`src/rtl/pipe_stage_buf.sv`:
```
// pipe_stage_buf: parametrised valid/ready pipeline stage with optional 2-entry skid buffer,
// flush-keep mask and saturating stall counter.
// Ports:
//   clk        rising-edge clock
//   reset      asynchronous active-high reset
//   clr        synchronous flush (bubble insert)
//   in_valid   upstream beat valid
//   in_ready   stage can accept a beat this cycle
//   in_data    upstream payload
//   out_valid  out_data holds a valid beat
//   out_ready  downstream accepts the beat this cycle
//   out_data   payload of head entry (registered)
//   occupancy  entries held: 0, 1 or 2
//   stall_cnt  saturating count of cycles with out_valid && !out_ready
module pipe_stage_buf #(
    parameter int                DATA_W    = 32,
    parameter logic [DATA_W-1:0] KEEP_MASK = '0,
    parameter logic [DATA_W-1:0] RESET_VAL = '0,
    parameter bit                SKID      = 1'b1,
    parameter int                CNT_W     = 16
) (
    input  logic              clk,
    input  logic              reset,
    input  logic              clr,
    input  logic              in_valid,
    output logic              in_ready,
    input  logic [DATA_W-1:0] in_data,
    output logic              out_valid,
    input  logic              out_ready,
    output logic [DATA_W-1:0] out_data,
    output logic [1:0]        occupancy,
    output logic [CNT_W-1:0]  stall_cnt
);
    typedef enum logic [1:0] {EMPTY = 2'd0, HALF = 2'd1, FULL = 2'd2} state_t;
    state_t            state, state_n;
    logic [DATA_W-1:0] main_q, main_n, skid_q, skid_n;
    logic              rdy_q;
    logic              in_fire, out_fire;
    // SKID=1 keeps in_ready registered to cut the out_ready -> in_ready path.
    assign in_ready  = SKID ? rdy_q : (state == EMPTY) || out_ready;
    assign out_valid = state != EMPTY;
    assign out_data  = main_q;
    assign occupancy = state;
    assign in_fire   = in_valid && in_ready;
    assign out_fire  = out_valid && out_ready;
    always_comb begin
        state_n = state;
        main_n  = main_q;
        skid_n  = skid_q;
        if (clr) begin
            state_n = EMPTY;
            main_n  = (in_data & KEEP_MASK) | (RESET_VAL & ~KEEP_MASK);
        end else begin
            case (state)
                EMPTY: if (in_fire) begin
                    state_n = HALF;
                    main_n  = in_data;
                end
                HALF: if (in_fire && out_fire) begin
                    main_n = in_data;
                end else if (in_fire) begin
                    state_n = FULL;
                    skid_n  = in_data;
                end else if (out_fire) begin
                    state_n = EMPTY;
                end
                FULL: if (out_fire) begin
                    state_n = HALF;
                    main_n  = skid_q;
                end
                default: state_n = EMPTY;
            endcase
        end
    end
    always_ff @(posedge clk or posedge reset) begin
        if (reset) begin
            state     <= EMPTY;
            main_q    <= RESET_VAL;
            skid_q    <= '0;
            rdy_q     <= 1'b1;
            stall_cnt <= '0;
        end else begin
            state  <= state_n;
            main_q <= main_n;
            skid_q <= skid_n;
            rdy_q  <= state_n != FULL;
            if (out_valid && !out_ready && !clr && stall_cnt != '1)
                stall_cnt <= stall_cnt + 1'b1;
        end
    end
endmodule

```
`config.mk`:
```
export PLATFORM = ihp-sg13g2
export DESIGN_NAME = pipe_stage_buf
export DESIGN_NICKNAME = d
export VERILOG_FILES = /design/src/rtl/pipe_stage_buf.sv
export SDC_FILE = /design/constraint.sdc
export NUM_CORES = 1
export LEC_CHECK = 0
export BUFFER_PORTS_ARGS = -buffer_cell sg13g2_buf_2
export CORE_MARGIN = 20
export CORE_UTILIZATION = 55
export CTS_BUF_LIST = sg13g2_buf_2 sg13g2_buf_4 sg13g2_buf_8
export CTS_CLUSTER_DIAMETER = 120
export DETAILED_ROUTE_END_ITERATION = 10
export MAX_ROUTING_LAYER = Metal4
export PLACE_DENSITY = 0.87
export SLEW_MARGIN = 20
export SYNTH_ARGS = -nofsm -noshare
export SYNTH_HDL_FRONTEND = slang
export SYNTH_SLANG_ARGS = --single-unit
```
`constraint.sdc`:
```
create_clock -name clk -period 3.8 [get_ports clk]
set_clock_uncertainty 0.2 [all_clocks]
set_input_delay 0.57 -clock clk [delete_from_list [all_inputs] [get_ports clk]]
set_output_delay 0.57 -clock clk [all_outputs]
set_load 0.01 [all_outputs]
```
; Word-level counts from Yosys, hierarchy flattened
; Cells that the tools add are included.
; Widths: inputs -> output; s select.
[classes]
n_addsub = 1
eq_ne = 7
mux = 12
bitwise_logic = 2
reduce_logical = 13
[op_table]
columns = op, count
row1 = $mux 32, 4
row2 = $pmux 32 s3, 1
row3 = $add 16x1->16 const B, 1
row4 = $ne 16x16->1 const B, 1
row5 = $mux 2, 6
row6 = $ne 3x3->1 const B, 3
row7 = $reduce_and 4->1, 2
row8 = $logic_and 1x1->1, 6
row9 = $pmux 2 s3, 1
row10 = $reduce_bool 4->1, 1
row11 = $eq 2x1->1 const B, 1
row12 = $eq 2x2->1 const B, 1
row13 = $logic_not 1->1, 2
row14 = $logic_not 2->1, 1
row15 = $ne 2x2->1 const B, 1
row16 = $not 1->1, 2
row17 = $reduce_bool 2->1, 1
[word_totals]
in_bits = 37
reg_bits = 83
out_inout_bits = 52

; Logic depth before layout (Yosys ltp)
; Gate-level depths: netlist of the first run.
[logic_depth]
word_depth = 8
ltp_mapped = 6

; Worst setup path after synthesis of the first run
; OpenSTA, ideal clock, no wires.
[synth_path]
path_kind = input -> register
start = in clr
end = reg stall_cnt[14]
t_arrival_ns = 1.306
slack_ns = 2.172
required_ns = 3.478
stages = 5
path_cell_list = buf_4 nor2_2 nand4_1 nor4_2 mux2_1
[synth_between]
elab_chain_len = 3
[synth_lines]
columns = item, line
row1 = start: declaration, 24  ; input logic clr,
row2 = $logic_not 1->1, 87  ; if (out_valid && !out_ready && !clr && stall_cnt != '1)
row3 = $logic_and 1x1->1 (2 in series), 87
row4 = end signal: assignment, 88  ; stall_cnt <= stall_cnt + 1'b1;
row5 = end: declaration, 32  ; output logic [CNT_W-1:0] stall_cnt
; Every way passes these cells.
; A chain may end at the register's enable or synchronous reset.

; Final worst setup path of the first run
[layout_path]
start = in in_valid
end = reg main_q[17] (netlist: out_data[17])
[layout_between]
elab_chain_len = 4
elab_cells_between_ends = 5
classes_between = eq/ne: 2 / reduce/logical: 3
[layout_lines]
columns = item, line
row1 = start: declaration, 25  ; input logic in_valid,
row2 = $logic_and 1x1->1 *, 44  ; assign in_fire = in_valid && in_ready;
row3 = $logic_and 1x1->1, 59  ; HALF: if (in_fire && out_fire) begin
row4 = $ne 3x3->1 (no line), -
row5 = $reduce_and 4->1 (no line) *, -
row6 = end signal: assignment, 84  ; main_q <= main_n;
row7 = end: declaration, 36  ; logic [DATA_W-1:0] main_q, main_n, skid_q, skid_n;
; Every way passes the cells marked *; elsewhere a longest branch is shown, timed or not.

==> metrics list, run 1 <==
- The run finished, with violations left.
- Violated checks: fanout limit
* Overall power of the completed layout: 2.23 mW
- The routed design has 13.1 mm of wire.
- CTS Sinks: 83
* Worst Tran Pin Value: around 0.52 ns
- The setup path with the least slack is of type in -> reg.
* Cell area after layout: approximately 8300 um2
- Dividing the synthesized area by the synthesized cell count gives 20.0 um2.
- After synthesis, the share of cell area in mux cells is 0.177.
- Post-layout min period: between 1.5 and 2 ns
- Max Cap Violations: 0
- The first global-routing pass estimated 20.6 mm of wire.
* Number of max-fanout violations in the final report: 1
- Clock-pin slew was measured on the worst setup and hold paths at roughly 0.040 ns.
* F_max: ~0.57 GHz
* Maximum number of pins on one net before global-route repair: 17
- Drt initial violations: between 150 and 200
- The worst hold path belongs to the class reg -> reg.
- Ant. Diodes: 0
- The initial antenna violation count was 0.
- Of the total synthesized cell area, the portion taken by XOR and XNOR cells is 0.0104.
* Top-area cell type share of the netlist area: 0.583
- The flow inserted 0 tap cells.
- Summing all multi-input logic gate instances after layout gives between 2000 and 3000 um2.
- Top cell type by total area after synthesis: dfrbpq_1
- The H-tree was split into 4 levels.
* Power share of the combinational group: 0.104
- Most used DFF post-synth: dfrbpq_1
- Summed over all cells, the static leakage comes to just over 300 nW.
- For this design, the CTS-stage hold fixing added 0 buffers.
* Routed Antenna Nets: 0
- Clk pwr share: 0.247
- The number of global-route vias before repair came to between 3000 and 4000.
- Period utilisation layout: 0.459
- The number of endpoints with negative hold slack in the final report came to 0.
* Final setup fails: 0
- Final TNS setup: 0 ns
- Buffer cell driving the clock tree root: buf_4
* IO Count: 89
* Row count: 29
- Summed over all nets, the half-perimeter wirelength after detailed placement is 10.3 mm.
- For this run, the number of standard cells in the final layout without fillers is 480.
- Summing all flip-flop and latch instances after layout gives around 4000 um2.
* Flip-flop and latch count after synthesis: a little over 80
- The number of nets in the synthesized netlist is slightly below 400.
- CTS tree: done
* Launching element type of the critical path: input port
- Starting utilization of the core area: 0.566
* Routed wire length per instance: about 27 um
- # placed instances: 450
- Total number of vias: ~2900
- The area growth from synthesis to layout is 19.3%.
* Synthesized instance count: 348
- Summing every instance area after synthesis gives 6970 um2.
* Final-report max-slew violation count: 0
* Count of unresolved DRC violations after routing: 0
- The total overflow left after global routing is 0.
* Skew-Pair Late Insertion Delay: ~0.33 ns
- DR pass1 iterations: 4
- Overall routing resource usage: 0.109
- Peak supply drop: ~2.9 mV
- The longest clock path from root to sink contains 2 buffers.
- Share of synthesized cell area in and, or, nand and nor gates: 0.138
- Ratio of total power to cell area: between 200 and 300 nW/um2
- The analysis attributes to net switching a power of 0.390 mW.
- Of the total power, the share spent switching nets is 0.175.
* Std-Cell Core Area: approximately 12000 um2
- Compound-cell area share of the yosys netlist: 0.0614
- Unique masters post-synth: 27
- The worst pin sits at a relative slew slack of 0.791.
- During placement, the flow inserted port buffers numbering between 80 and 90.
- The worst setup path is captured at a flop.
- Measured on the finished design, the core utilization comes to 0.676.
- Number of fillers in the final layout: roughly 570
- TritonCTS created 17 clock buffers.
* Number of nets in the layout: about 500
- Required @ worst endpoint: between 3 and 4 ns
- Cell area after placement: between 7000 and 8000 um2
- Yosys attributes the largest share of cell area to dfrbpq_1, mux2_1, nand2_1.
- Gates resized during post-CTS repair numbered 0.
* Synthesis Warnings: 1
* Part of the Yosys area used for sequential elements: 0.583
- Horizontal die dimension: ~150 um
* Die H: between 150 and 200 um
- The congestion estimate from routability-driven global placement came to about 0.66.
* Data arrival time of the critical path: ~1.8 ns
- Setup repair after global routing left no endpoint under its margin.
- After synthesis, the largest family of logic cells by area is multiplexers.
* Power share of the sequential group: 0.649
- Die footprint: ~23000 um2
- Routed via count divided by cell count: around 6.1
- In the final layout, the share of cells above drive strength 1 is 0.229.
- Internal power comes to around 1.8 mW.
* Number of buffers inserted to repair setup after CTS: 0
- Maximum fanout along the worst path: 8
layout by cell type (no fill, tap or decap), types with 7 or more instances in the layout:
cell type / synthesis / final
nor2_1: 11 / 11
nand2_1: 73 / 73
buf_2: 7 / 90
inv_1: 8 / 21
dfrbpq_1: 83 / 83
mux2_1: 68 / 68
nor4_1: 7 / 7
buf_1: 12 / 32
a21oi_1: 41 / 41
buf_8: 0 / 16
cells in the mapped netlist, types with 2 or more instances:
library cell   n
a21oi_1       41
and2_1         3
buf_1         12
buf_2          7
dfrbpq_1      83
inv_1          8
mux2_1        68
nand2_1       73
nand2b_1       4
nand3_1        5
nand4_1        4
nor2_1        11
nor2b_1        3
nor3_1         3
nor4_1         7
o21ai_1        2
xnor2_1        2
xor2_1         3
critical path, stage by stage:
cell	delay [ns]
buf_2	0.06
nand2b_1	0.07
o21ai_1	0.09
a221oi_1	0.45
buf_1	0.31
mux2_1	0.21
sequential cells by signal, indices dropped and copies added (netlist names):
name       count
skid_q        32
occupancy      2
stall_cnt     16
out_data      32
in_ready       1
power groups by stage:
stage | combinational, mW | clock [mW] | sequential [mW]
3_5_place_dp | 0.235 | 0 | 1.45
4_1_cts | 0.234 | 0.559 | 1.45
3_3_place_gp | 0.224 | 0 | 1.45
6_report | 0.231 | 0.551 | 1.45
2_1_floorplan | 0.133 | 0 | 1.45
5_1_grt | 0.253 | 0.596 | 1.46
layout make-up:
| type | count | share of cell area |
|---|---|---|
| Clock inverter | 13 | 0.00850 |
| Inverter | 8 | 0.00523 |
| Clock buffer | 17 | 0.0471 |
| Multi-Input combinational cell | 237 | 0.324 |
| Timing Repair Buffer | 122 | 0.126 |
| Sequential cell | 83 | 0.489 |
logic make-up (layout without fill, tap and decap cells):
group,count (synthesis),in the layout
compound gates,46,46
xor+xnor,5,5
buf+inv,28,160
flops,83,83
mux,68,68
simple gates,118,118
metal layers:
metal / track usage / share of wire / routed length [um]
Metal4: 0.000978 / 0.033 / 433
Metal5: - / 0 / 0
Metal2: 0.199 / 0.53 / 6890
Metal3: 0.122 / 0.44 / 5790
path summary, 6_finish.rpt:
kind	start	to	slack [ns]	cells past startpoint
worst min register to register	stall_cnt[9]	stall_cnt[9]	0.11	1
worst min-delay path	stall_cnt[9]	stall_cnt[9]	0.11	1
worst max register to register	occupancy[1]	out_data[9]	2.09	6
max in group asynchronous	reset	out_data[31]	2.32	5
worst max-delay path	in_valid	out_data[17]	2.06	6
min in group asynchronous	reset	occupancy[0]	0.37	2
per-stage QoR:
stage | hold slack (ns) | setup WS, ns
floorplan | 0.0913 | 1.38
global placement | 0.0791 | 1.73
detailed placement | 0.0944 | 1.65
CTS | 0.107 | 2.00
global route | 0.124 | 1.92
finish | 0.107 | 2.06
Note: power is estimated with default switching activity, not from simulation.
==> inputs of run 2 (changes only) <==
clock period = 1.7 ns   (was 3.8 ns; I/O delays follow)
==> metrics list, run 2 (same netlist as run 1, synthesis figures left out) <==
* Setup slack of the worst register-to-register path: 0.21 ns (was 2.09 ns)
- Share of final-layout standard cells stronger than drive strength 1: 0.229 (about the same)
- The post-CTS repair timing setup buffer count was 0 (unchanged).
- The smallest setup slack after layout was 0.205 ns (was 2.06 ns).
* Internal Power: 4.15 mW (was 1.84 mW)
* Ratio of total power to cell area: 563 nW/um2 (was 268 nW/um2)
- Metal3 WL post-DR: 5.86 mm (was 5.79 mm)
- The vias after detailed routing came to 3031 (was 2911).
* Final-report max-slew violation count: 0 (unchanged)
* Routed wl Metal4: 307 um (was 433 um)
* Standby leakage power: 282 nW (was 307 nW)
* Half-perimeter wire length after detailed placement: 10.2 mm (was 10.3 mm)
- Global route total overflow: 0 (unchanged)
* Total wire length: 13.6 mm (was 13.1 mm)
- Horizontal die dimension: 153 um (unchanged)
- Setup repair after global routing missed its margin: false (unchanged).
- Drt initial violations: 211 (was 156)
* Number of nets in the layout: 545 (was 506)
- The reg-to-reg critical path endpoint was out_data[27] (was out_data[9]).
- Highest metal layer with signal wires: Metal4 (unchanged)
- Number of hold violations in the final report: 0 (unchanged)
* Outcome: complete, but fails checks (unchanged)
* First-pass GRT wire length: 21.8 mm (was 20.6 mm)
- The cell at the root of the clock tree is buf_4 (unchanged).
* Power share of the sequential group: 0.641 (was 0.649)
- The overall die area was 23300 um2 (unchanged).
- Number of cells on the worst reg-to-reg path: 5 (was 6)
- The peak fanout along the critical path was 5 (was 8).
- The max-cap check violation count came to 0 (unchanged).
- Routed Antenna Nets: 0 (unchanged)
* # Taps: 0 (unchanged)
- Kind of end point of the critical path: flop (unchanged)
- Antenna violations before repair: 0 (unchanged)
- Launching element type of the critical path: input port (unchanged)
* Most frequent cells in the layout: buf_2, dfrbpq_1, nand2_1, mux2_1, a21oi_1 (unchanged)
- The number of setup violations in the final report was 0 (unchanged).
- The final RePlAce weighted congestion is 0.653 (was 0.663).
- Derived from the worst setup path, the maximum achievable clock frequency is approximately 0.67 GHz.
- Violated checks: fanout limit (unchanged)
- Std-Cell Core Area: 12300 um2 (unchanged)
- The relative max-transition margin was 0.842 (was 0.791).
* R2r startpoint: occupancy[1] (unchanged)
* DR pass1 iterations: 4 (unchanged)
- Maximum number of pins on one net before global-route repair: 17 (unchanged)
- Die H: 153 um (unchanged)
- Number of I/O port buffers: 88 (unchanged)
* Ant. Diodes: 0 (unchanged)
- The CTS H-tree depth is 4 (unchanged).
- Post-layout min period: 1.50 ns
* # placed instances: 455 (was 450)
* Capturing instance or port of the critical path: stall_cnt[4] (was out_data[17])
- The switching share of power was 0.176 (was 0.175).
- Sum of routed wire segments on Metal2: 7.40 mm (was 6.89 mm)
* Data arrival time of the critical path: 1.51 ns (was 1.76 ns)
- The net load switching power came to 0.884 mW (was 0.390 mW).
- The count of unresolved DRC violations after routing came to 0 (unchanged).
- Overall routing resource usage: 0.113 (was 0.109)
- CTS-repair resized insts: 0 (unchanged)
* Worst Tran Pin Value: 0.395 ns (was 0.525 ns)
- The total number of clock tree sinks came to 83 (unchanged).
- The accumulated negative setup slack came to 0 ns (unchanged).
* Tightest Hold Check Type: in -> reg (was reg -> reg)
- The post-synthesis to final-layout area growth came to 28.2% (was 19.3%).
* Setup Crit Path Kind: in -> reg (unchanged)
- The floorplan row count came to 29 (unchanged).
- The number of buffers on the longest clock path came to 2 (unchanged).
- The placement-stage worst setup slack was 0.165 ns (was 1.65 ns).
- Clk pwr share: 0.246 (was 0.247)
- Vias in the first global route: 3335 (was 3090)
- Required @ worst endpoint: 1.71 ns (was 3.81 ns)
* Routed via count divided by cell count: 5.84 (was 6.06)
- Finished Layout Cells: 519 (was 480)
- Skew-Pair Late Insertion Delay: 0.33 ns (about the same)
- Routed wire length per instance: 26.1 um (was 27.3 um)
* Clock-pin transition on the worst setup and hold timing paths: 0.03 ns (was 0.04 ns)
- The clock tree from TritonCTS is done (unchanged).
- Number of max-fanout violations in the final report: 1 (unchanged)
* CTS Hold Buffers Added: 34 (was 0)
- Power share of the combinational group: 0.113 (was 0.104)
- Period utilisation layout: 0.880
- The top-level port count is 89 (unchanged).
- Leading cell type in the layout, fill and taps excluded: buf_2 (unchanged)
* Starting utilization of the core area: 0.566 (unchanged)
- Total CTS buffers: 17 (unchanged)
* Peak supply drop: 9.30 mV (was 2.86 mV)
* Critical path startpoint: clr (was in_valid)
-- run 2: cell count changes in the layout (fill, tap and decap cells not counted), sizes merged --
| cell | change |
|---|---|
| dlygate4sd3 | +34 |
| buf | +5 |
-- run 2: layer usage --
metal | track usage | vias to the layer above
Metal5 | - | -
Metal2 | 0.210 | 1392
Metal4 | 0 | 0
Metal1 | - | 1590
Metal3 | 0.126 | 49
-- run 2: area by class of cell --
cell class,instances,area (um2)
timing repair buffer,161,1670
multi-input combinational,237,2700
sequential,83,4070
inverter,8,45.4
clock inverter,13,70.8
clock buffer,17,392
fill,525,3370
-- run 2: worst min-delay path by stage --
stage | end | start | depth (start not counted) | slack, ns
2_1_floorplan | stall_cnt[9] | stall_cnt[9] | 1 | 0.09
5_1_grt | occupancy[0] | out_ready | 4 | 0.05
3_3_place_gp | stall_cnt[9] | stall_cnt[9] | 1 | 0.08
6_report | occupancy[0] | out_ready | 4 | 0.07
3_5_place_dp | stall_cnt[9] | stall_cnt[9] | 1 | 0.08
4_1_cts | occupancy[1] | out_ready | 3 | 0.05
-- run 2: power groups by stage --
stage | logic (mW) | clock network [mW] | registers (mW)
6_report | 0.571 | 1.24 | 3.23
5_1_grt | 0.624 | 1.33 | 3.26
4_1_cts | 0.574 | 1.26 | 3.23
3_5_place_dp | 0.523 | 0 | 3.26
3_3_place_gp | 0.507 | 0 | 3.24
2_1_floorplan | 0.298 | 0 | 3.24
-- run 2: critical path, cell delays in order --
cell and delay (ns):
dlygate4sd3_1 0.36, buf_2 0.11, or2_1 0.17, nor4_1 0.38, and2_1 0.18, a21oi_1 0.06
-- run 2: through the flow --
step                       util  hold WS [ns]  cell area, um2  total power [mW]
after global placement    0.644        0.0800            7930              3.75
after global routing      0.726        0.0519            8940              5.22
final                     0.726        0.0692            8940              5.04
after detailed placement  0.644        0.0826            7930              3.78
after floorplan               -        0.0913            6980              3.53
after CTS                 0.726        0.0497            8940              5.07
==> inputs of run 3 (changes only) <==
ABC_AREA = 1   (was unset)
==> metrics list, run 3 <==
- The cell type with the largest total area after synthesis is dfrbpq_1 (unchanged).
- The cell count of the worst reg-to-reg path was 12 (was 5).
- Period utilisation layout: 1.07 (was 0.880)
- Vias in the first global route: 3664 (was 3335)
- CTS Sinks: 83 (unchanged)
* Metal4 usage: 0.000780 (was 0)
- Skew-Pair Late Insertion Delay: 0.33 ns (about the same)
* Setup slack of the worst register-to-register path: -0.12 ns (was 0.21 ns)
- The final standard cell count with taps included and fillers excluded was 640 (was 519).
- Total CTS buffers: 17 (unchanged)
- Standby leakage power: 264 nW (was 282 nW)
- Top cell types by occurrence after synthesis: nand2_1, o21ai_1, dfrbpq_1, inv_1, a21oi_1 (was dfrbpq_1, nand2_1, mux2_1, a21oi_1, buf_1)
- Half-perimeter wire length after detailed placement: 10.7 mm (was 10.2 mm)
- First-pass GRT wire length: 23.4 mm (was 21.8 mm)
- Outcome: complete, but fails checks (unchanged).
- Overall routing resource usage: 0.120 (was 0.113)
- Number of buffers on the longest clock path: 2 (unchanged)
- The Metal2 track demand over resource in global routing came to 0.235 (was 0.210).
- The combined flip-flop and latch cell area came to 4070 um2 (about the same).
- Routed via count divided by cell count: 5.79 (was 5.84)
* Net Count, Synth: 477 (was 385)
- The startpoint of the most critical register-to-register path was stall_cnt[2] (was occupancy[1]).
- Buffer cell driving the clock tree root: buf_4 (unchanged)
- The worst-case vdd ir drop is 7.98 mV (was 9.30 mV).
- The initial antenna violation count is 0 (unchanged).
* Setup Crit Path Kind: reg -> reg (was in -> reg)
- The type of element launching the critical path is a flop (was input port).
* Unique masters post-synth: 21 (was 27)
* Total number of vias: 3708 (was 3031)
* Setup repair after global routing missed its margin: true (was false)
- Worst min-delay path startpoint: clr (was out_ready)
* Ratio of total power to cell area: 542 nW/um2 (was 563 nW/um2)
- The area share of the largest cell type after synthesis came to 0.582 (was 0.583).
* Number of I/O port buffers: 88 (unchanged)
- The fraction of the yosys area taken by sequential cells was 0.582 (was 0.583).
- Routed wl Metal4: 458 um (was 307 um)
* DR pass1 iterations: 5 (was 4)
- Die H: 153 um (about the same)
- The final worst hold slack came to 0.0208 ns (was 0.0692 ns).
* Number of hold violations in the final report: 0 (unchanged)
- The smallest setup slack after layout came to -0.121 ns (was 0.205 ns).
- The final count of pins violating max slew came to 0 (unchanged).
- The final RePlAce weighted congestion is 0.685 (was 0.653).
- Row count: 29 (unchanged)
- Ant. Diodes: 0 (unchanged)
- The worst-margin pin slew was 0.390 ns (was 0.395 ns).
* Metal3 Usage GRT: 0.124 (was 0.126)
* Number of fillers in the final layout: 514 (was 525)
- Synthesis Warnings: 1 (unchanged)
- Endpoint of the worst register-to-register path: stall_cnt[3] (was out_data[27])
* Die footprint: 23300 um2 (about the same)
* Sum of routed wire segments on Metal2: 8.27 mm (was 7.40 mm)
* # placed instances: 571 (was 455)
- The synthesized flop and latch total was 83 (unchanged).
- F_max: 0.549 GHz (was 0.669 GHz)
* Metal3 WL post-DR: 6.20 mm (was 5.86 mm)
- Most frequent cells in the layout: o21ai_1, nand2_1, buf_2, dfrbpq_1, buf_1 (was buf_2, dfrbpq_1, nand2_1, mux2_1, a21oi_1).
- Max Cap Violations: 0 (unchanged)
* Synthesized instance count: 440 (was 348)
* Worst slack, placed: 0.0176 ns (was 0.165 ns)
* Required @ worst endpoint: 1.72 ns (was 1.71 ns)
- The mean post-synth cell area was 15.9 um2 (was 20.0 um2).
- The worst min-delay path endpoint was occupancy[0] (unchanged).
* Most frequent cell after synthesis: nand2_1 (was dfrbpq_1)
- Worst Hold Depth: 4 (unchanged)
- Final TNS setup: -1.21 ns (was 0 ns)
- The class of the most critical hold timing path was in -> reg (unchanged).
- The clock input transition at the sequential cells of the worst setup and hold paths was 0.03 ns (about the same).
- The area used by multi-input combinational logic was 2480 um2 (was 2700 um2).
- Drt initial violations: 215 (was 211)
- The area of the placeable core was 12300 um2 (unchanged).
- Number of nets in the layout: 666 (was 545)
- Data arrival time of the critical path: 1.84 ns (was 1.51 ns)
- The peak fanout along the critical path came to 4 (was 5).
* Leading cell type in the layout, fill and taps excluded: o21ai_1 (was buf_2)
* Number of max-fanout violations in the final report: 1 (unchanged)
- The predominant post-synthesis flop cell is dfrbpq_1 (unchanged).
- CTS tree: done (unchanged)
- Violated checks: fanout limit, setup timing (was fanout limit).
- The number of setup violations in the final report came to 14 (was 0).
- The routed wire length was 14.9 mm (was 13.6 mm).
- The type of element capturing the critical path is a flop (unchanged).
- # Taps: 0 (unchanged)
- The CTS H-tree depth was 4 (unchanged).
- The routing layer with the top usage in global route was Metal2 (unchanged).
- Starting utilization of the core area: 0.568 (was 0.566)
* Final core utilization: 0.752 (was 0.726)
- The minimum clock period was 1.82 ns (was 1.50 ns).
* Top cells by area in the synthesized netlist: dfrbpq_1, o21ai_1, nand2_1 (was dfrbpq_1, mux2_1, nand2_1)
- Netlist area before placement: 6990 um2 (was 6970 um2)
- The count of antenna-violating nets left after detailed routing is 0 (unchanged).
- Routed wire length per instance: 23.3 um (was 26.1 um)
* Rel. slew slack: 0.844 (was 0.842)
- The post-synthesis to final-layout area growth came to 32.4% (was 28.2%).
* Count of unresolved DRC violations after routing: 0 (unchanged)
- The horizontal die dimension is 153 um (about the same).
- IO Count: 89 (unchanged)
- Share of final-layout standard cells stronger than drive strength 1: 0.217 (was 0.229)
* Global route total overflow: 0 (unchanged)
- The largest net degree at the start of global routing was 17 (unchanged).
==> run 3: cell count changes after synthesis, moves of 7 or more <==
cell | previous run | this run
nand2_1 | 73 | 103
nand3_1 | 5 | 16
buf_1 | 12 | 24
mux2_1 | 68 | 0
o21ai_1 | 2 | 99
nor4_1 | 7 | 0
inv_1 | 8 | 45
==> run 3: cell families (layout without fill, tap and decap cells) <==
group	Yosys count	in the layout	synth area share
flops	83	83	0.582
xor+xnor	8	8	0.0166
buf+inv	73	273	0.0677
compound gates	135	135	0.175
simple gates	141	141	0.159
==> run 3: worst max-delay path: stages (launching register included) <==
cell and delay (ns):
dfrbpq_2 0.20, inv_4 0.03, nor3_2 0.11, nand4_1 0.18, nor3_2 0.13, nand4_1 0.19
nor3_2 0.13, nand3_1 0.19, buf_2 0.14, buf_2 0.09, nand2_2 0.03, nand2_1 0.05
nand2_1 0.04
==> run 3: cell type report <==
class	count	share of cell area
Inverter	46	0.0280
Clock buffer	17	0.0423
Multi-Input combinational cell	284	0.267
Timing Repair Buffer	197	0.215
Sequential cell	83	0.440
Clock inverter	13	0.00764
==> run 3: per-stage QoR <==
step	area, um2	total power [mW]
2_1_floorplan	7000	3.47
3_3_place_gp	8150	3.69
3_5_place_dp	8150	3.73
4_1_cts	9160	5.03
5_1_grt	9260	5.20
6_report	9260	5.02
==> run 3: timing repair <==
action | in CTS | in global routing
hold endpoints to repair | 38 | 0
endpoints found under the setup margin | 0 | 15
setup buffers | 0 | 6
hold buffers | 34 | 0
gates resized for setup | 0 | 16
==> run 3: how the worst max path moves through the flow <==
stage | from | slack [ns] | end
6_report | stall_cnt[2] | -0.12 | stall_cnt[3]
2_1_floorplan | stall_cnt[0] | -0.02 | stall_cnt[9]
3_5_place_dp | stall_cnt[3] | 0.02 | stall_cnt[0]
3_3_place_gp | stall_cnt[3] | 0.09 | stall_cnt[3]
4_1_cts | stall_cnt[3] | 0.003 | stall_cnt[0]
5_1_grt | stall_cnt[2] | -0.26 | stall_cnt[0]
==> run 3: power by group <==
group / switching [mW] / internal (mW)
sequential: 0.121 / 3.08
combinational: 0.314 / 0.263
clock: 0.511 / 0.732
total: 0.947 / 4.07
==> run 3: layer usage <==
layer,up-vias,part of all wire
Metal1,1896,-
Metal2,1693,0.55
Metal3,119,0.42
Metal4,0,0.031
Metal5,-,0
